[config.mk]
export PLATFORM = ihp-sg13g2
export DESIGN_NAME = panel_sequencer
export DESIGN_NICKNAME = d
export VERILOG_FILES = /design/src/rtl/panel_sequencer.sv
export SDC_FILE = /design/constraint.sdc
export NUM_CORES = 1
export LEC_CHECK = 0
export BUFFER_PORTS_ARGS = -buffer_cell sg13g2_buf_2
export CAP_MARGIN = 20
export CORE_AREA = 20 20 165 168
export CTS_CLUSTER_SIZE = 5
export DETAILED_ROUTE_END_ITERATION = 7
export DIE_AREA = 0 0 185 188
export PLACE_DENSITY = 0.78
export SETUP_SLACK_MARGIN = 0.02
export SLEW_MARGIN = 20
export SYNTH_ARGS = -nofsm -noshare
export SYNTH_HDL_FRONTEND = slang
export SYNTH_SLANG_ARGS = --single-unit
[constraint.sdc]
create_clock -name clk -period 2 [get_ports clk]
set_input_delay 0.3 -clock clk [delete_from_list [all_inputs] [get_ports clk]]
set_output_delay 0.3 -clock clk [all_outputs]
set_load 0.05 [all_outputs]
[src/rtl/panel_sequencer.sv]
// panel_sequencer: front-panel keypad sequencer that turns key strobes into
// serialized bus commands over valid/ready and reads back memory for display.
module panel_sequencer #(
    parameter int TIMEOUT_W = 8
) (
    input  logic        clk,
    input  logic        rst_n,
    input  logic [15:0] b_hex,
    input  logic        b_load,
    input  logic        b_storeinc,
    input  logic        b_dec,
    input  logic        b_toA,
    input  logic        b_toX,
    input  logic        b_toY,
    input  logic        b_toSP,
    input  logic        b_toPC,
    input  logic        stopped,
    output logic        cmd_valid,
    output logic [2:0]  cmd_op,
    output logic [15:0] cmd_addr,
    output logic [7:0]  cmd_data,
    input  logic        cmd_ready,
    input  logic [7:0]  rd_data,
    input  logic        rd_valid,
    output logic [15:0] entry,
    output logic [15:0] addr,
    output logic [7:0]  data_disp,
    output logic        busy,
    output logic        err
);
    typedef enum logic [1:0] {IDLE, ISSUE, WAIT_RD, NEXT_RD} state_t;
    typedef enum logic [2:0] {OP_READ, OP_WRITE, OP_SET_A, OP_SET_X, OP_SET_Y, OP_SET_SP, OP_SET_PC} op_t;
    state_t               state;
    op_t                  key_op;
    logic [TIMEOUT_W-1:0] tmo, tmo_inc;
    logic [7:0]           cmds;
    logic [3:0]           hex_n;
    logic [15:0]          addr_dec;
    logic                 any_key, multi, bad_key;
    always_comb begin
        cmds     = {b_load, b_storeinc, b_dec, b_toA, b_toX, b_toY, b_toSP, b_toPC};
        hex_n    = '0;
        for (int i = 0; i < 16; i++) hex_n = b_hex[i] ? 4'(i) : hex_n;
        any_key  = (|b_hex) || (|cmds);
        multi    = ($countones(b_hex) > 1) || ($countones(cmds) > 1) || ((|b_hex) && (|cmds));
        bad_key  = any_key && (state != IDLE || !stopped || multi);
        key_op   = b_storeinc ? OP_WRITE : b_toA ? OP_SET_A : b_toX ? OP_SET_X : b_toY ? OP_SET_Y :
                   b_toSP ? OP_SET_SP : b_toPC ? OP_SET_PC : OP_READ;
        addr_dec = addr - 16'd1;
        tmo_inc  = tmo + TIMEOUT_W'(1);
    end
    assign busy = state != IDLE;
    always_ff @(posedge clk or negedge rst_n) begin
        if (!rst_n) begin
            state     <= IDLE;
            cmd_valid <= 1'b0;
            cmd_op    <= '0;
            cmd_addr  <= '0;
            cmd_data  <= '0;
            entry     <= '0;
            addr      <= '0;
            data_disp <= '0;
            err       <= 1'b0;
            tmo       <= '0;
        end else begin
            err <= bad_key;
            case (state)
                IDLE: begin
                    if (any_key && !bad_key) begin
                        if (|b_hex) begin
                            entry <= {entry[11:0], hex_n};
                        end else begin
                            cmd_valid <= 1'b1;
                            cmd_op    <= key_op;
                            cmd_data  <= entry[7:0];
                            cmd_addr  <= b_dec ? addr_dec : b_storeinc ? addr : entry;
                            addr      <= b_dec ? addr_dec : b_load ? entry : addr;
                            entry     <= (b_dec || b_storeinc) ? entry : '0;
                            state     <= ISSUE;
                        end
                    end
                end
                ISSUE: begin
                    if (cmd_ready) begin
                        cmd_valid <= 1'b0;
                        tmo       <= '0;
                        if (cmd_op == OP_READ) begin
                            state <= WAIT_RD;
                        end else if (cmd_op == OP_WRITE) begin
                            addr  <= addr + 16'd1;
                            entry <= '0;
                            state <= NEXT_RD;
                        end else begin
                            state <= IDLE;
                        end
                    end
                end
                WAIT_RD: begin
                    if (rd_valid) begin
                        data_disp <= rd_data;
                        tmo       <= '0;
                        state     <= IDLE;
                    end else if (&tmo_inc) begin
                        err   <= 1'b1;
                        tmo   <= '0;
                        state <= IDLE;
                    end else begin
                        tmo <= tmo_inc;
                    end
                end
                NEXT_RD: begin
                    // addr already holds the post-write increment here
                    cmd_valid <= 1'b1;
                    cmd_op    <= OP_READ;
                    cmd_addr  <= addr;
                    state     <= ISSUE;
                end
            endcase
        end
    end
endmodule

[ihp-sg13g2_excerpts/config.mk]
# Excerpt of ihp-sg13g2/config.mk
# A value set with ?= is a default, which the design's own settings replace.
export DONT_USE_CELLS += \
sg13g2_lgcp_1 \
sg13g2_sighold \
sg13g2_slgcp_1 \
sg13g2_dfrbp_2
export IO_PLACER_V ?= Metal2
export IO_PLACER_H ?= Metal3
export MIN_ROUTING_LAYER    ?= Metal2
export MAX_ROUTING_LAYER    ?= Metal5
[ihp-sg13g2_excerpts/tech.lef]
# Excerpt of ihp-sg13g2/lef/sg13g2_tech.lef
LAYER Metal2
  TYPE ROUTING ;
  DIRECTION VERTICAL ;
  PITCH 0.48 ;
  WIDTH 0.20 ;
END Metal2
LAYER Metal3
  TYPE ROUTING ;
  DIRECTION HORIZONTAL ;
  PITCH 0.42 ;
  WIDTH 0.20 ;
END Metal3
LAYER Metal4
  TYPE ROUTING ;
  DIRECTION VERTICAL ;
  PITCH 0.48 ;
  WIDTH 0.20 ;
END Metal4
LAYER Metal5
  TYPE ROUTING ;
  DIRECTION HORIZONTAL ;
  PITCH 0.42 ;
  WIDTH 0.20 ;
END Metal5
# Excerpt of ihp-sg13g2/lef/sg13g2_stdcell.lef
SITE CoreSite
  CLASS CORE ;
  SIZE 0.48 BY 3.78 ;
END CoreSite
[ihp-sg13g2_excerpts/setRC.tcl]
# Excerpt of ihp-sg13g2/setRC.tcl
# kohm/um and pF/um, for estimates until the routed wires are extracted.
set_layer_rc -layer Metal2 -resistance 2.53519E-03 -capacitance 1.69121E-04
set_layer_rc -layer Metal3 -resistance 1.54329E-03 -capacitance 1.82832E-04
set_layer_rc -layer Metal4 -resistance 6.31424E-04 -capacitance 1.66454E-04
set_layer_rc -layer Metal5 -resistance 6.84051E-04 -capacitance 8.57431E-05
set_wire_rc -signal -resistance 2.07259E-03 -capacitance 1.73072E-04
set_wire_rc -clock -resistance 2.48603E-03 -capacitance 1.44812E-04
[ihp-sg13g2_excerpts/cells.lib]
/* Parts of the Liberty data used for synthesis and timing (excerpt, values as in the source). It
   holds, for a selection of cell families, the type with the most total area after synthesis of the
   first run. Some cells of the worst setup path after synthesis of the first run are included.
   Delay tables are given for some arcs of that path, cut to the rows and columns near its slews and
   loads. Where several tables fit an arc's edges, the slowest sets its delay; tables that set no
   delay on this path are left out. The other tables are samples, cut to their first index points.
   Other cells, attributes and tables are omitted. */
/* ihp-sg13g2/lib/sg13g2_stdcell_typ_1p20V_25C.lib */
library (sg13g2_stdcell_typ_1p20V_25C) {
  delay_model : table_lookup;
  capacitive_load_unit (1,pf);
  leakage_power_unit : "1pW";
  time_unit : "1ns";
  voltage_unit : "1V";
  input_threshold_pct_fall : 50;
  input_threshold_pct_rise : 50;
  nom_temperature : 25;
  nom_voltage : 1.2;
  output_threshold_pct_fall : 50;
  output_threshold_pct_rise : 50;
  slew_lower_threshold_pct_fall : 20;
  slew_lower_threshold_pct_rise : 20;
  slew_upper_threshold_pct_fall : 80;
  slew_upper_threshold_pct_rise : 80;
  operating_conditions (sg13g2_stdcell_typ_1p20V_25C) {
    process : 1;
    temperature : 25;
    voltage : 1.2;
  }
  power_lut_template (POWER_7x7ds1) {
    variable_1 : input_transition_time;
    variable_2 : total_output_net_capacitance;
  }
  lu_table_template (TIMING_DELAY_7x7ds1) {
    variable_1 : input_net_transition;
    variable_2 : total_output_net_capacitance;
  }
  power_lut_template (passive_POWER_7x1ds1) {
    variable_1 : input_transition_time;
  }
  cell (sg13g2_a22oi_1) {
    area : 10.8486;
    pin (Y) {
      direction : "output";
      function : "!((A1*A2)+(B1*B2))";
      timing () {
        related_pin : "A2";
        timing_sense : negative_unate;
        timing_type : combinational;
        when : "(A1 * B1)";
        cell_rise (TIMING_DELAY_7x7ds1) {
          index_1 ("0.0186, 0.0966");
          index_2 ("0.001, 0.0234");
          values ( \
            "0.0613914, 0.19217", \
            "0.0914372, 0.225951" \
          );
        }
      }
    }
    pin (A1) {
      direction : "input";
      capacitance : 0.00310361;
    }
    pin (A2) {
      direction : "input";
      capacitance : 0.00309569;
    }
    pin (B1) {
      direction : "input";
      capacitance : 0.00303787;
    }
    pin (B2) {
      direction : "input";
      capacitance : 0.00301539;
    }
  }
  cell (sg13g2_buf_4) {
    area : 14.5152;
    pin (X) {
      direction : "output";
      function : "A";
      timing () {
        related_pin : "A";
        timing_sense : positive_unate;
        timing_type : combinational;
        cell_fall (TIMING_DELAY_7x7ds1) {
          index_1 ("0.0186, 0.0966");
          index_2 ("0.001, 0.0936");
          values ( \
            "0.0624446, 0.126646", \
            "0.0998451, 0.165055" \
          );
        }
      }
    }
    pin (A) {
      direction : "input";
      capacitance : 0.00370215;
    }
  }
  cell (sg13g2_buf_8) {
    area : 23.5872;
    pin (X) {
      direction : "output";
      function : "A";
      timing () {
        related_pin : "A";
        timing_sense : positive_unate;
        timing_type : combinational;
        cell_fall (TIMING_DELAY_7x7ds1) {
          index_1 ("0.0186, 0.0966");
          index_2 ("0.001, 0.1872, 0.312");
          values ( \
            "0.0630408, 0.128584, 0.164302", \
            "0.100198, 0.166951, 0.202729" \
          );
        }
      }
    }
    pin (A) {
      direction : "input";
      capacitance : 0.00856578;
    }
  }
  cell (sg13g2_dfrbpq_1) {
    area : 48.9888;
    cell_leakage_power : 510.516;
    pin (Q) {
      direction : "output";
      function : "IQ";
    }
    pin (CLK) {
      direction : "input";
      capacitance : 0.00276968;
      internal_power () {
        rise_power (passive_POWER_7x1ds1) {
          index_1 ("0.0186, 0.0966");
          values ( \
            "0.0110468, 0.0106605" \
          );
        }
      }
    }
    pin (D) {
      direction : "input";
      capacitance : 0.00141962;
    }
    pin (RESET_B) {
      direction : "input";
      capacitance : 0.00508666;
    }
    ff (IQ,IQN) {
      clear : "RESET_B'";
      clocked_on : "CLK";
      next_state : "D";
    }
  }
  cell (sg13g2_mux2_1) {
    area : 18.144;
    cell_leakage_power : 246.339;
    pin (X) {
      direction : "output";
      function : "(!S*A0)+(S*A1)";
    }
    pin (A0) {
      direction : "input";
      capacitance : 0.00278055;
    }
    pin (A1) {
      direction : "input";
      capacitance : 0.00288461;
    }
    pin (S) {
      direction : "input";
      capacitance : 0.00505031;
    }
  }
  cell (sg13g2_nand2_1) {
    area : 7.2576;
    cell_leakage_power : 81.2456;
    pin (Y) {
      direction : "output";
      function : "!(A*B)";
    }
    pin (A) {
      direction : "input";
      capacitance : 0.00288593;
    }
    pin (B) {
      direction : "input";
      capacitance : 0.00297812;
    }
  }
  cell (sg13g2_nand4_1) {
    area : 10.8864;
    pin (Y) {
      direction : "output";
      function : "!(A*B*C*D)";
      timing () {
        related_pin : "D";
        timing_sense : negative_unate;
        timing_type : combinational;
        cell_fall (TIMING_DELAY_7x7ds1) {
          index_1 ("0.0186, 0.0966, 0.174");
          index_2 ("0.001, 0.0234");
          values ( \
            "0.0829563, 0.26089", \
            "0.108794, 0.289985", \
            "0.1265, 0.313436" \
          );
        }
      }
    }
    pin (A) {
      direction : "input";
      capacitance : 0.00287103;
    }
    pin (B) {
      direction : "input";
      capacitance : 0.00301034;
    }
    pin (C) {
      direction : "input";
      capacitance : 0.00302907;
    }
    pin (D) {
      direction : "input";
      capacitance : 0.00299934;
    }
  }
  cell (sg13g2_nor2_1) {
    area : 7.2576;
    cell_leakage_power : 82.9235;
    pin (Y) {
      direction : "output";
      function : "!(A+B)";
    }
    pin (A) {
      direction : "input";
      capacitance : 0.00304068;
    }
    pin (B) {
      direction : "input";
      capacitance : 0.00291906;
    }
  }
  cell (sg13g2_o21ai_1) {
    area : 9.072;
    cell_leakage_power : 126.64;
    pin (Y) {
      direction : "output";
      function : "!((A1+A2)*B1)";
      timing () {
        related_pin : "A2";
        timing_sense : negative_unate;
        timing_type : combinational;
        cell_fall (TIMING_DELAY_7x7ds1) {
          index_1 ("0.0186, 0.0966");
          index_2 ("0.001, 0.0234");
          values ( \
            "0.0393224, 0.133673", \
            "0.0625656, 0.168741" \
          );
        }
      }
      internal_power () {
        related_pin : "B1";
        rise_power (POWER_7x7ds1) {
          index_1 ("0.0186, 0.0966, 0.174");
          index_2 ("0.001, 0.0234");
          values ( \
            "0.00172614, 0.00224959", \
            "0.00156982, 0.00200902", \
            "0.00172095, 0.00186158" \
          );
        }
      }
    }
    pin (A1) {
      direction : "input";
      capacitance : 0.00337155;
    }
    pin (A2) {
      direction : "input";
      capacitance : 0.0033406;
    }
    pin (B1) {
      direction : "input";
      capacitance : 0.00320963;
    }
  }
  cell (sg13g2_or4_1) {
    area : 14.5152;
    pin (X) {
      direction : "output";
      function : "(A+B+C+D)";
      timing () {
        related_pin : "A";
        timing_sense : positive_unate;
        timing_type : combinational;
        cell_fall (TIMING_DELAY_7x7ds1) {
          index_1 ("0.0186, 0.0966");
          index_2 ("0.001, 0.0234");
          values ( \
            "0.186325, 0.273292", \
            "0.21251, 0.299456" \
          );
        }
      }
    }
    pin (A) {
      direction : "input";
      capacitance : 0.00258785;
    }
    pin (B) {
      direction : "input";
      capacitance : 0.00249715;
    }
    pin (C) {
      direction : "input";
      capacitance : 0.00246439;
    }
    pin (D) {
      direction : "input";
      capacitance : 0.00238229;
    }
  }
  cell (sg13g2_xor2_1) {
    area : 14.5152;
    pin (X) {
      direction : "output";
      function : "(A^B)";
      timing () {
        related_pin : "A";
        timing_sense : positive_unate;
        timing_type : combinational;
        when : "!B";
        cell_fall (TIMING_DELAY_7x7ds1) {
          index_1 ("0.0186, 0.0966, 0.174");
          index_2 ("0.001, 0.0234, 0.039");
          values ( \
            "0.0876569, 0.14919, 0.184604", \
            "0.116582, 0.179129, 0.214719", \
            "0.136023, 0.200303, 0.236138" \
          );
        }
      }
    }
    pin (A) {
      direction : "input";
      capacitance : 0.00574527;
    }
    pin (B) {
      direction : "input";
      capacitance : 0.00513561;
    }
  }
}
# --- Word-level counts from Yosys, hierarchy flattened ---
# Cells that the tools add are included.
totals:
  ff_bits: 79
  inputBits: 37
  out_inout_bits: 70
  word_cells: 142
op_classes:
  add_sub_neg: 25
  n_lt_le_gt_ge: 2
  eq_ne: 12
  mux: 63
  n_bitwise: 1
  n_reduce_logical: 29
ops:
  columns: ["cell", "n"]
  rows:
  - ["16-bit two-way mux", 17]
  - ["16-bit one-hot mux with 2 select lines", 3]
  - ["3-bit two-way mux", 12]
  - ["4-bit two-way mux", 8]
  - ["1-bit by 1-bit adder with 2-bit output", 12]
  - ["8-bit two-way mux", 3]
  - ["2-bit by 2-bit adder with 3-bit output", 6]
  - ["2-bit two-way mux", 9]
  - ["16-bit by 1-bit adder with 16-bit output, second input constant", 1]
  - ["8-bit one-hot mux with 2 select lines", 1]
  - ["16-bit OR reduction", 1]
  - ["16-bit by 1-bit subtractor with 16-bit output, second input constant", 1]
  - ["3-bit by 3-bit adder with 4-bit output", 3]
  - ["2-bit inequality test, second input constant", 5]
  - ["3-bit inequality test, second input constant", 3]
  - ["8-bit by 1-bit adder with 8-bit output, second input constant", 1]
  - ["2-bit one-hot mux with 4 select lines", 1]
  - ["4-bit AND reduction", 2]
  - ["8-bit AND reduction", 1]
  - ["2-bit nonzero test", 4]
  - ["8-bit OR reduction", 1]
  - ["1-bit two-way mux", 7]
  - ["7-bit AND reduction", 1]
  - ["1-bit logical OR", 6]
  - ["other kinds (17)", 23]

# --- Logic depth before layout (Yosys ltp) ---
# Gate-level depths: netlist of the first run.
depth:
  depth_word: 18
  mapped_depth: 11
  mapped_depth_nobuf: 8

# --- Worst setup path after synthesis of the first run ---
# OpenSTA, ideal clock, no wires.
synth_path:
  kind: "input to register"
  start: "input b_hex[5]"
  end: "register entry[13]"
  setup_time_ps: 123
  t_arrival_ps: 1614
  t_required_ps: 1877
  slack_ps: 263
  stages: 11
  n_path_buf: 3
  cell_sequence: "buf_8 -> xor2_1 -> a22oi_1 -> nand4_1 -> or3_1 -> or4_1 -> buf_4 -> or3_1 -> a21oi_2 -> buf_8 -> o21ai_1"
synth_between:
  elab_chain_len: 13
  elab_cells_between_ends: 20
  cone_classes: "add/sub: 4; order compare: 1; eq/ne: 2; mux: 3; reduce/logical: 10"
synth_rtl:
  columns: ["item", "line", "source"]
  rows:
  - ["start: declaration", "8", "input logic [15:0] b_hex,"]
  - ["1-bit by 1-bit adder with 2-bit output (not written as such)", "45", "multi = ($countones(b_hex) > 1) || ($countones(cmds) > 1) || ((|b_hex) && (|cmds));"]
  - ["2-bit by 2-bit adder with 3-bit output (not written as such)", "45", null]
  - ["3-bit by 3-bit adder with 4-bit output (not written as such)", "45", null]
  - ["4-bit by 4-bit adder with 5-bit output (not written as such)", "45", null]
  - ["5-bit by 1-bit greater-than comparator with 1-bit output", "45", null]
  - ["1-bit logical OR (2 in a row)", "45", null]
  - ["1-bit logical OR", "46", "bad_key = any_key && (state != IDLE || !stopped || multi);"]
  - ["1-bit logical AND", "46", null]
  - ["1-bit zero test", "69", "if (any_key && !bad_key) begin"]
  - ["1-bit logical AND", "69", null]
  - ["2-bit inequality test (no source line)", null, null]
  - ["6-bit AND reduction (no source line)", null, null]
  - ["end signal: assignment", "71", "entry <= {entry[11:0], hex_n};"]
  - ["end signal: assignment", "78", "entry <= (b_dec || b_storeinc) ? entry : '0;"]
  - ["end: declaration", "25", "output logic [15:0] entry,"]
# Parallel ways exist; a longest one is shown, timed or not. The select of a mux whose other input is x is not followed.
# A chain may end at the register's enable or synchronous reset.

# --- Worst setup path in the final report of the first run ---
layout_path:
  start: "register state[1]"
  end: "register entry[11]"
layout_between:
  elab_chain_len: 8
  elab_cells_between_ends: 16
  cone_classes: "eq/ne: 6; mux: 1; reduce/logical: 9"
layout_rtl:
  columns: ["item", "line", "source"]
  rows:
  - ["start: declaration", "33", "state_t state;"]
  - ["start signal: assignment", "55", "state <= IDLE;"]
  - ["start signal: assignment", "79", "state <= ISSUE;"]
  - ["start signal: assignment", "88", "state <= WAIT_RD;"]
  - ["2-bit nonzero test", "46", null]
  - ["1-bit logical OR (2 in a row)", "46", null]
  - ["1-bit logical AND", "46", null]
  - ["1-bit zero test", "69", null]
  - ["1-bit logical AND", "69", null]
  - ["2-bit inequality test (no source line)", null, null]
  - ["6-bit AND reduction (no source line)", null, null]
# Parallel ways exist; a longest one is shown, timed or not.

# --- Cells and area after synthesis of the first run, for the excerpt's cell types ---
synth_cell_usage:
  columns: ["lib_cell", "n", "area_um2"]
  rows:
  - ["dfrbpq_1", 79, 3870.1]
  - ["o21ai_1", 76, 689.5]
  - ["mux2_1", 32, 580.6]
  - ["nand2_1", 63, 457.2]
  - ["nor2_1", 63, 457.2]
  - ["a22oi_1", 23, 249.5]
  - ["buf_8", 7, 165.1]
  - ["buf_4", 10, 145.2]
  - ["xor2_1", 10, 145.2]
  - ["nand4_1", 10, 108.9]
  - ["or4_1", 2, 29.0]
  - ["types not in the excerpt (28)", 348, 3382.0]
  - ["total", 723, 10279.5]

# --- Slew, load and delay along the worst setup path after synthesis of the first run ---
# OpenSTA, ideal clock, no wires.
synth_path_start:
  kind: "input to register"
  port_arrival_ns: 0.3000
synth_arcs:
  columns: ["lib_cell", "pins", "edge_in_out", "input_transition_ns", "output_load_pF", "arc_delay_ns", "t_out_ns"]
  rows:
  - ["buf_8", "A -> X", "fall -> fall", 0.0000, 0.0198, 0.0608, 0.3608]
  - ["xor2_1", "A -> X", "fall -> fall", 0.0224, 0.0131, 0.1224, 0.4831]
  - ["a22oi_1", "A2 -> Y", "fall -> rise", 0.0944, 0.0062, 0.1220, 0.6052]
  - ["nand4_1", "D -> Y", "rise -> fall", 0.0998, 0.0050, 0.1415, 0.7467]
  - ["or3_1", "B -> X", "fall -> fall", 0.0958, 0.0026, 0.1613, 0.9080]
  - ["or4_1", "A -> X", "fall -> fall", 0.0334, 0.0036, 0.2012, 1.1091]
  - ["buf_4", "A -> X", "fall -> fall", 0.0442, 0.0158, 0.0850, 1.1941]
  - ["or3_1", "B -> X", "fall -> fall", 0.0280, 0.0060, 0.1482, 1.3423]
  - ["a21oi_2", "A2 -> Y", "fall -> rise", 0.0434, 0.0193, 0.1143, 1.4566]
  - ["buf_8", "A -> X", "rise -> rise", 0.1093, 0.0353, 0.1114, 1.5680]
  - ["o21ai_1", "A2 -> Y", "rise -> fall", 0.0348, 0.0014, 0.0460, 1.6140]
synth_path_end:
  t_arrival_ns: 1.6140
  t_required_ns: 1.8769
  slack_ns: 0.2628

==> qor.yml, run 1 <==
logic_synthesis:
  ys_seq_area_share_pct: 37.6
  syn_area_per_cell_um2: 14.2
  yosys_warnings: 1
  syn-cell-area_um2: 10300
  synthCells: 723
  synth.distinct_cells: 39
  synth_fp_nets: 760
  synth-seq-cells: 79
final_layout:
  drive_gt1_share_pct: 17.2
  final_area_um2: 11900
  nets: 894
  final_common_cell: "buf_2"
  layout_common_cells: "buf_2, dfrbpq_1, o21ai_1"
  antenna_cells: 0
  areaGrowthSynthToFinish_pct: 15.7
floorplan:
  fp-row-count: 38
  die_area_um2: 34800
  fp.dieH_um: 188
  tap_cells: 0
  start_util_pct: 49.5
  coreArea_um2: 20800
  fp.dieW_um: 185
  top_level_ports: 107
detailed_routing:
  drcViolationCount: 0
  top_layer: "Metal5"
  drt-metal2-wl_um: 11500
  first_pass_iters: 5
  vias_per_cell: 6.49
  vias: 5557
  metal4_length_um: 1190
  drtAntennaViolNets: 0
  routed-wl-metal3_um: 10300
  wire_per_inst_um: 26.8
  routed_wl_um: 23000
  drtIter0Drc: 362
worst_setup_path:
  critPathSlowestCell: "or4_1"
  worstPathRequired_ps: 2160
  critPathArrivalTime_ps: 1960
  crit_type: "flip-flop to flip-flop"
  crit_chain: "nor2_1 > and3_1 > nand4_1 > or3_1 > or4_1 > nor3_2 > buf_1 > nand2_1 > o21ai_1"
  crit_path_max_fanout: 8
  start_kind: "flip-flop"
  max_stage_delay_ps: 280
  cp-end-kind: "flip-flop"
pwr:
  ir_drop_mv: 7.75
  p_leak_nw: 619
  powerDensity_nw_per_um2: 501
placement:
  place.gp.congestion: 0.554
  io_buffers: 106
  place_area_um2: 11100
  hpwlAfterDp_um: 18500
  preCtsSetupSlack_ps: 8.23
global_route:
  overflow: 0
  grt_pass1_wl_um: 35700
  antenna_found_initial: 0
  grt_pass1_vias: 5485
  grt_max_degree: 17
  grt_usage_pct: 8.82
timing:
  final-hold-violation-count: 0
  rsz0062_at_grt: "no"
  worst_slew_pin_slew_ps: 324
  slew-limit-headroom_pct: 87.1
  fin_crit_ps: 1800
  finalClockSkew_ps: 5.31
  finalWorstSetupSlack_ps: 202
  fmax_mhz: 556
  timing.final.crit_share_pct: 89.9
  tns_ps: 0
  setup_viol: 0
  drv_fanout: 1
  slew_violations: 0
clock_tree:
  cts_made_buffers: 17
  post_cts.repair.setup_buffers: 0
  clockBufferDepth: 2
  numClockSinks: 79
  cts_tree: "built"
  clock-root-buffer: "buf_8"
  cts_resized: 0
  clock_latency_ps: 290
  cts-hold-fix-buffers: 0
  clkSlewWorstSetupHoldPaths_ps: 30
  h-tree-depth: 4
run_status:
  status: "finished with violations"
  violations: "fanout limit"
hold_path:
  hp-class: "primary input to flip-flop"
job:
  drv_cap: 0
[area by class of cell]
| cell class | instances | area [um^2] |
|---|---|---|
| clock inverter | 1 | 5.44 |
| clock buffer | 17 | 749 |
| timing repair buffer | 188 | 1590 |
| inverter | 47 | 261 |
| fill | 1166 | 8860 |
| multi-input combinational | 524 | 5410 |
| sequential | 79 | 3870 |
[report_power, final]
group          internal [mW]  switching [mW]
clock network           1.20           0.505
logic                  0.547            1.01
registers               2.50           0.201
[per-stage QoR]
stage	cells	hold slack [ps]	util [%]	total power, mW
6_report	856	198	57.3	5.96
4_1_cts	856	169	57.3	5.97
3_3_place_gp	838	271	53.7	4.24
5_1_grt	856	178	57.3	6.19
3_5_place_dp	838	276	53.7	4.26
2_1_floorplan	723	282	-	3.83
[critical path, delay by kind of cell, from the launching register on]
family	cells	cell delay, ps
AND/OR/NAND/NOR	7	1210
buffers and inverters	1	220
flip-flops	1	190
AO/OA/AOI/OAI	1	50
[cell usage after synthesis]
cell	instances	area share, %
buf_8	7	1.6
a22oi_1	23	2.4
and2_2	1	0.11
and3_1	4	0.49
a21oi_1	48	4.2
o21ai_1	76	6.7
nor2b_1	7	0.62
nand2b_1	14	1.2
xnor2_1	17	2.4
and2_1	13	1.1
inv_4	1	0.11
a21oi_2	2	0.28
nand3_1	17	1.5
nor3_1	31	2.7
or4_1	2	0.28
or2_1	11	0.97
and4_1	4	0.56
buf_2	11	0.97
inv_1	46	2.4
nor4_1	10	1.1
buf_1	45	3.2
and4_2	1	0.16
nor2_1	63	4.4
mux2_2	1	0.19
nand2_2	2	0.21
dfrbpq_1	79	38
or3_1	7	0.86
nand4_1	10	1.1
nor4_2	3	0.64
nand2_1	63	4.4
buf_4	10	1.4
nor3_2	2	0.32
or2_2	2	0.21
a221oi_1	20	2.8
a21o_1	20	2.5
nor2_2	1	0.11
nand3b_1	7	0.86
xor2_1	10	1.4
mux2_1	32	5.6
[state kept, by name, summed over array words and instances, names as in the netlist]
name and flops:
data_disp 8, cmd_valid 1, cmd_data 8, entry 16, cmd_op 3, state 2
cmd_addr 16, addr 16, tmo 8, err 1
[kinds of logic after synthesis]
group	Yosys count	share of synthesized area [%]
XOR/XNOR	27	3.81
multiplexers	33	5.84
flip-flops	79	37.6
AO/OA/AOI/OAI	189	18.9
AND/OR/NAND/NOR	275	24.0
buffers and inverters	120	9.71
[per-layer routing]
layer   up-vias  global-route usage (%)
Metal1     2838                       -
Metal2     2526                    21.4
Metal3      189                    14.2
Metal4        4                   0.457
Metal5        -                       0
[worst paths after layout]
kind                       slack (ps)        start           end  cells past startpoint
min in group asynchronous         250        rst_n  data_disp[0]                      1
max in group asynchronous        1170        rst_n   cmd_data[5]                      3
hold / removal                    200   rd_data[6]  data_disp[6]                      2
setup reg to reg                  200     state[1]     entry[11]                      9
hold reg to reg                   280  cmd_addr[1]   cmd_addr[1]                      2
setup / recovery                  200     state[1]     entry[11]                      9
Note: power is estimated with default switching activity, not from simulation.
==> run 2, diff against run 1 <==
- CORE_AREA: 20 20 165 168 -> 20 20 207 210
- DIE_AREA: 0 0 185 188 -> 0 0 227 230
- PLACE_DENSITY: 0.78 -> 0.53
==> run 2 against run 1 <==
Net effect:
- the flow still finishes with violations (fanout limit)
- critical path depth did not move
- clock power is essentially flat
- via count is 2.6% lower
- non-clock buffer count up 1
- sequential cell count is the same
- critical endpoint is now addr[15]
==> qor.yml, run 2 (synthesis gave the netlist of run 1 again) <==
detailed_routing:
  first_pass_iters: 4  # was 5
  routed_wl_um: 25200  # was 23000 um
  vias_per_cell: 6.31  # was 6.49
  drcViolationCount: 0  # unchanged
  drtAntennaViolNets: 0  # unchanged
  vias: 5410  # was 5557
  wire_per_inst_um: 29.3  # was 26.8 um
  drtIter0Drc: 227  # was 362
worst_setup_path:
  crit_type: "flip-flop to flip-flop"  # unchanged
  crit_chain: "nor3_1 > nand4_1 > buf_1 > nor4_1 > xnor2_1 > a21oi_1 > or2_1 > o21ai_1 > o21ai_1"  # was nor2_1 > and3_1 > nand4_1 > or3_1 > or4_1 > nor3_2 > buf_1 > nand2_1 > o21ai_1
  r2r_slack_ps: 250  # was 200 ps
  start_kind: "flip-flop"  # unchanged
  crit_path_max_fanout: 8  # unchanged
  cpMostUsedCell: "o21ai_1"
  worstPathRequired_ps: 2180  # was 2160 ps
  max_stage_delay_ps: 340  # was 280 ps
  critPathSlowestCell: "nor4_1"  # was or4_1
  cp-end-kind: "flip-flop"  # unchanged
  critPathArrivalTime_ps: 1930  # was 1960 ps
clock_tree:
  clock-root-buffer: "buf_8"  # unchanged
  cts_tree: "built"  # unchanged
  numClockSinks: 79  # unchanged
  post_cts.repair.setup_buffers: 0  # unchanged
  cts_made_buffers: 17  # unchanged
  clkSlewWorstSetupHoldPaths_ps: 30  # about the same
  cts-hold-fix-buffers: 0  # unchanged
  clock_latency_ps: 300  # was 290 ps
  h-tree-depth: 4  # unchanged
  cts_resized: 0  # unchanged
  clockBufferDepth: 2  # unchanged
pwr:
  p_leak_nw: 1470  # was 619 nW
  powerDensity_nw_per_um2: 501  # about the same
  ir_drop_mv: 8.75  # was 7.75 mV
floorplan:
  tap_cells: 0  # unchanged
  start_util_pct: 29.7  # was 49.5%
  fp-row-count: 49  # was 38
  top_level_ports: 107  # unchanged
  coreArea_um2: 34600  # was 20800 um^2
  fp.dieH_um: 230  # was 188 um
  fp.dieW_um: 227  # was 185 um
  die_area_um2: 52200  # was 34800 um^2
final_layout:
  areaGrowthSynthToFinish_pct: 16.1  # was 15.7%
  final_common_cell: "buf_2"  # unchanged
  layout_common_cells: "buf_2, dfrbpq_1, o21ai_1"  # unchanged
  n_fill_cell: 2320  # was 1166
  drive_gt1_share_pct: 17.2  # about the same
  seq_area_um2: 3870  # unchanged
  top_regs: "addr x16, cmd_addr x16, entry x16"  # unchanged
  antenna_cells: 0  # unchanged
  nets: 895  # was 894
  postLayoutCoreUtil_pct: 34.5  # was 57.3%
  multiInputGateArea_um2: 5410  # unchanged
  final_area_um2: 11900  # about the same
global_route:
  grt_pass1_vias: 5440  # was 5485
  antenna_found_initial: 0  # unchanged
  overflow: 0  # unchanged
  grt_usage_pct: 6.43  # was 8.82%
  grt_pass1_wl_um: 37700  # was 35700 um
  grt_max_degree: 17  # unchanged
timing:
  finalWorstSetupSlack_ps: 248  # was 202 ps
  slew-limit-headroom_pct: 85.6  # was 87.1%
  timing.final.crit_share_pct: 87.6  # was 89.9%
  finalClockSkew_ps: 5.61  # was 5.31 ps
  rsz0062_at_grt: "no"  # unchanged
  worst_slew_pin_slew_ps: 362  # was 324 ps
  fin_crit_ps: 1750  # was 1800 ps
  tns_ps: 0  # unchanged
  setup_viol: 0  # unchanged
  drv_fanout: 1  # unchanged
  hold_slack_ps: 192  # was 198 ps
  fmax_mhz: 571  # was 556 MHz
  slew_violations: 0  # unchanged
  final-hold-violation-count: 0  # unchanged
job:
  drv_cap: 0  # unchanged
run_status:
  status: "finished with violations"  # unchanged
  violations: "fanout limit"  # unchanged
placement:
  hpwlAfterDp_um: 20400  # was 18500 um
  io_buffers: 106  # unchanged
  place.gp.congestion: 0.516  # was 0.554
  place_area_um2: 11200  # was 11100 um^2
  preCtsSetupSlack_ps: 60.7  # was 8.23 ps
hold_path:
  hp-class: "primary input to flip-flop"  # unchanged
==> run 2: changes by cell type in the layout (fill, tap and decap cells not counted), sizes merged <==
cell  before  now
buf      205  206
==> run 2: worst max-delay path, delay by kind of cell, from the launching register on <==
| kind | cells | cell delay, ps |
|---|---|---|
| AO/OA/AOI/OAI | 3 | 180 |
| XOR/XNOR | 1 | 160 |
| buffers and inverters | 1 | 200 |
| flip-flops | 1 | 230 |
| AND/OR/NAND/NOR | 4 | 850 |
==> run 2: final cells by class <==
type / count / share of cell area [%]
Clock buffer: 17 / 6.28
Clock inverter: 1 / 0.0456
Inverter: 47 / 2.19
Multi-Input combinational cell: 524 / 45.3
Sequential cell: 79 / 32.4
Timing Repair Buffer: 189 / 13.8
==> run 2: per-layer routing <==
metal	global-route usage, %	wire [um]
Metal2	16.1	13400
Metal3	10.3	11300
Metal4	0	420
Metal5	0	0
==> run 2: metrics by stage <==
step | power [mW] | cells
2_1_floorplan | 3.83 | 723
3_3_place_gp | 4.31 | 839
3_5_place_dp | 4.30 | 839
4_1_cts | 6.05 | 857
5_1_grt | 6.27 | 857
6_report | 5.99 | 857
==> run 2: worst paths after layout <==
path / startpoint / endpoint / cells after the start
worst max-delay path: addr[2] / addr[15] / 9
worst min-delay path: rd_data[7] / data_disp[7] / 2
worst max register to register: addr[2] / addr[15] / 9
worst min register to register: cmd_addr[12] / cmd_addr[12] / 2
max in group asynchronous: rst_n / cmd_addr[13] / 3
min in group asynchronous: rst_n / addr[9] / 1
==> run 2: report_power, final <==
part / total [mW] / internal [mW] / switching (mW)
Sequential: 2.70 / 2.50 / 0.202
Clock: 1.73 / 1.20 / 0.531
Combinational: 1.56 / 0.543 / 1.02
==> run 3, diff against run 2 <==
- CORE_AREA: 20 20 207 210 -> 20 20 228 190
- DIE_AREA: 0 0 227 230 -> 0 0 248 210
- HOLD_SLACK_MARGIN: unset -> 0.15
- SKIP_LAST_GASP: unset -> 1
==> run 3 against run 2 <==
Net effect:
- the flow still finishes with violations (fanout limit)
- routed wire length about the same
- clock skew about the same
- cell count down 0.35%
- combinational power is essentially flat
==> qor.yml, run 3 (synthesis gave the netlist of run 1 again) <==
worst_setup_path:
  cp-end-kind: "flip-flop"  # unchanged
  critPathArrivalTime_ps: 2000  # was 1930 ps
  cpMostUsedCell: "o21ai_1"  # unchanged
  crit_path_max_fanout: 8  # unchanged
  crit_type: "flip-flop to flip-flop"  # unchanged
  critPathSlowestCell: "nor4_1"  # unchanged
  max_stage_delay_ps: 370  # was 340 ps
  cp_top_family: "simple AND/OR/NAND/NOR gates"  # unchanged
  crit_chain: "nor3_1 > nand4_1 > buf_1 > nor4_1 > xnor2_1 > a21oi_1 > or2_1 > o21ai_1 > o21ai_1"  # unchanged
  r2r_slack_ps: 180  # was 250 ps
  crit_buf_inv: 1  # unchanged
  worstPathRequired_ps: 2180  # about the same
  start_kind: "flip-flop"  # unchanged
floorplan:
  coreArea_um2: 34600  # about the same
  fp-row-count: 44  # was 49
  fp.dieH_um: 210  # was 230 um
  top_level_ports: 107  # unchanged
  die_area_um2: 52100  # was 52200 um^2
  fp.dieW_um: 248  # was 227 um
  start_util_pct: 29.7  # about the same
  tap_cells: 0  # unchanged
detailed_routing:
  vias_per_cell: 6.35  # was 6.31
  routed-wl-metal3_um: 12600  # was 11300 um
  drtAntennaViolNets: 0  # unchanged
  vias: 5419  # was 5410
  top_layer: "Metal4"  # unchanged
  wire_per_inst_um: 29.4  # was 29.3 um
  routed_wl_um: 25100  # was 25200 um
  drcViolationCount: 0  # unchanged
  metal4_length_um: 406  # was 420 um
  drtIter0Drc: 268  # was 227
  drt-metal2-wl_um: 12200  # was 13400 um
  first_pass_iters: 4  # unchanged
timing:
  fin_crit_ps: 1820  # was 1750 ps
  finalWorstSetupSlack_ps: 180  # was 248 ps
  rsz0062_at_grt: "no"  # unchanged
  finalClockSkew_ps: 5.16  # was 5.61 ps
  final-hold-violation-count: 0  # unchanged
  hold_slack_ps: 192  # about the same
  setup_viol: 0  # unchanged
  timing.final.crit_share_pct: 91.0  # was 87.6%
  slew-limit-headroom_pct: 85.3  # was 85.6%
  fmax_mhz: 549  # was 571 MHz
  worst_slew_pin_slew_ps: 368  # was 362 ps
  drv_fanout: 1  # unchanged
  slew_violations: 0  # unchanged
  tns_ps: 0  # unchanged
job:
  drv_cap: 0  # unchanged
global_route:
  grt_pass1_wl_um: 39000  # was 37700 um
  grt_usage_pct: 6.49  # was 6.43%
  antenna_found_initial: 0  # unchanged
  grt_max_degree: 17  # unchanged
  grt_pass1_vias: 5782  # was 5440
  overflow: 0  # unchanged
final_layout:
  drive_gt1_share_pct: 17.6  # was 17.2%
  top_regs: "addr x16, cmd_addr x16, entry x16"  # unchanged
  antenna_cells: 0  # unchanged
  layout_common_cells: "buf_2, dfrbpq_1, o21ai_1"  # unchanged
  nets: 892  # was 895
  final_common_cell: "buf_2"  # unchanged
  final_area_um2: 11900  # about the same
  areaGrowthSynthToFinish_pct: 16.0  # was 16.1%
run_status:
  violations: "fanout limit"  # unchanged
  status: "finished with violations"  # unchanged
clock_tree:
  clockBufferDepth: 2  # unchanged
  cts_tree: "built"  # unchanged
  clkSlewWorstSetupHoldPaths_ps: 30  # about the same
  cts_resized: 0  # unchanged
  numClockSinks: 79  # unchanged
  clock-root-buffer: "buf_8"  # unchanged
  cts-hold-fix-buffers: 0  # unchanged
  h-tree-depth: 4  # unchanged
  clock_latency_ps: 300  # about the same
  post_cts.repair.setup_buffers: 0  # unchanged
  cts_made_buffers: 17  # unchanged
placement:
  place_area_um2: 11200  # about the same
  place.gp.congestion: 0.532  # was 0.516
  io_buffers: 106  # unchanged
  hpwlAfterDp_um: 20400  # about the same
  preCtsSetupSlack_ps: 79.4  # was 60.7 ps
pwr:
  ir_drop_mv: 4.30  # was 8.75 mV
  total_power_mw: 6.02  # was 5.99 mW
  powerDensity_nw_per_um2: 505  # was 501 nW/um^2
  p_leak_nw: 1470  # about the same
hold_path:
  hp-class: "primary input to flip-flop"  # unchanged
==> run 3: metrics by stage <==
| step | utilization, % | cells |
|---|---|---|
| after detailed placement | 32.3 | 836 |
| after global placement | 32.3 | 836 |
| after CTS | 34.5 | 854 |
| final | 34.5 | 854 |
| after floorplan | - | 723 |
| after global routing | 34.5 | 854 |
==> run 3: where the power goes <==
part	internal (mW)	switching [mW]
Clock	1.20	0.542
Combinational	0.546	1.03
Sequential	2.50	0.198
Total	4.24	1.77
==> run 3: layer usage <==
metal | track usage, % | up-vias
Metal1 | - | 2838
Metal2 | 14.3 | 2502
Metal3 | 11.8 | 79
Metal4 | 0 | 0
Metal5 | 0 | -
==> run 3: final timing paths <==
check,to,cells past startpoint,from
hold reg to reg,cmd_addr[1],2,cmd_addr[1]
max in group asynchronous,entry[10],3,rst_n
hold / removal,data_disp[4],2,rd_data[4]
setup / recovery,addr[15],9,addr[1]
setup reg to reg,addr[15],9,addr[1]
min in group asynchronous,data_disp[7],1,rst_n
==> run 3: layout make-up <==
class	count	area [um^2]
Fill cell	2305	22600
Multi-Input combinational cell	524	5410
Sequential cell	79	3870
Timing Repair Buffer	186	1620
Clock buffer	17	749
Inverter	47	261
Clock inverter	1	5.44
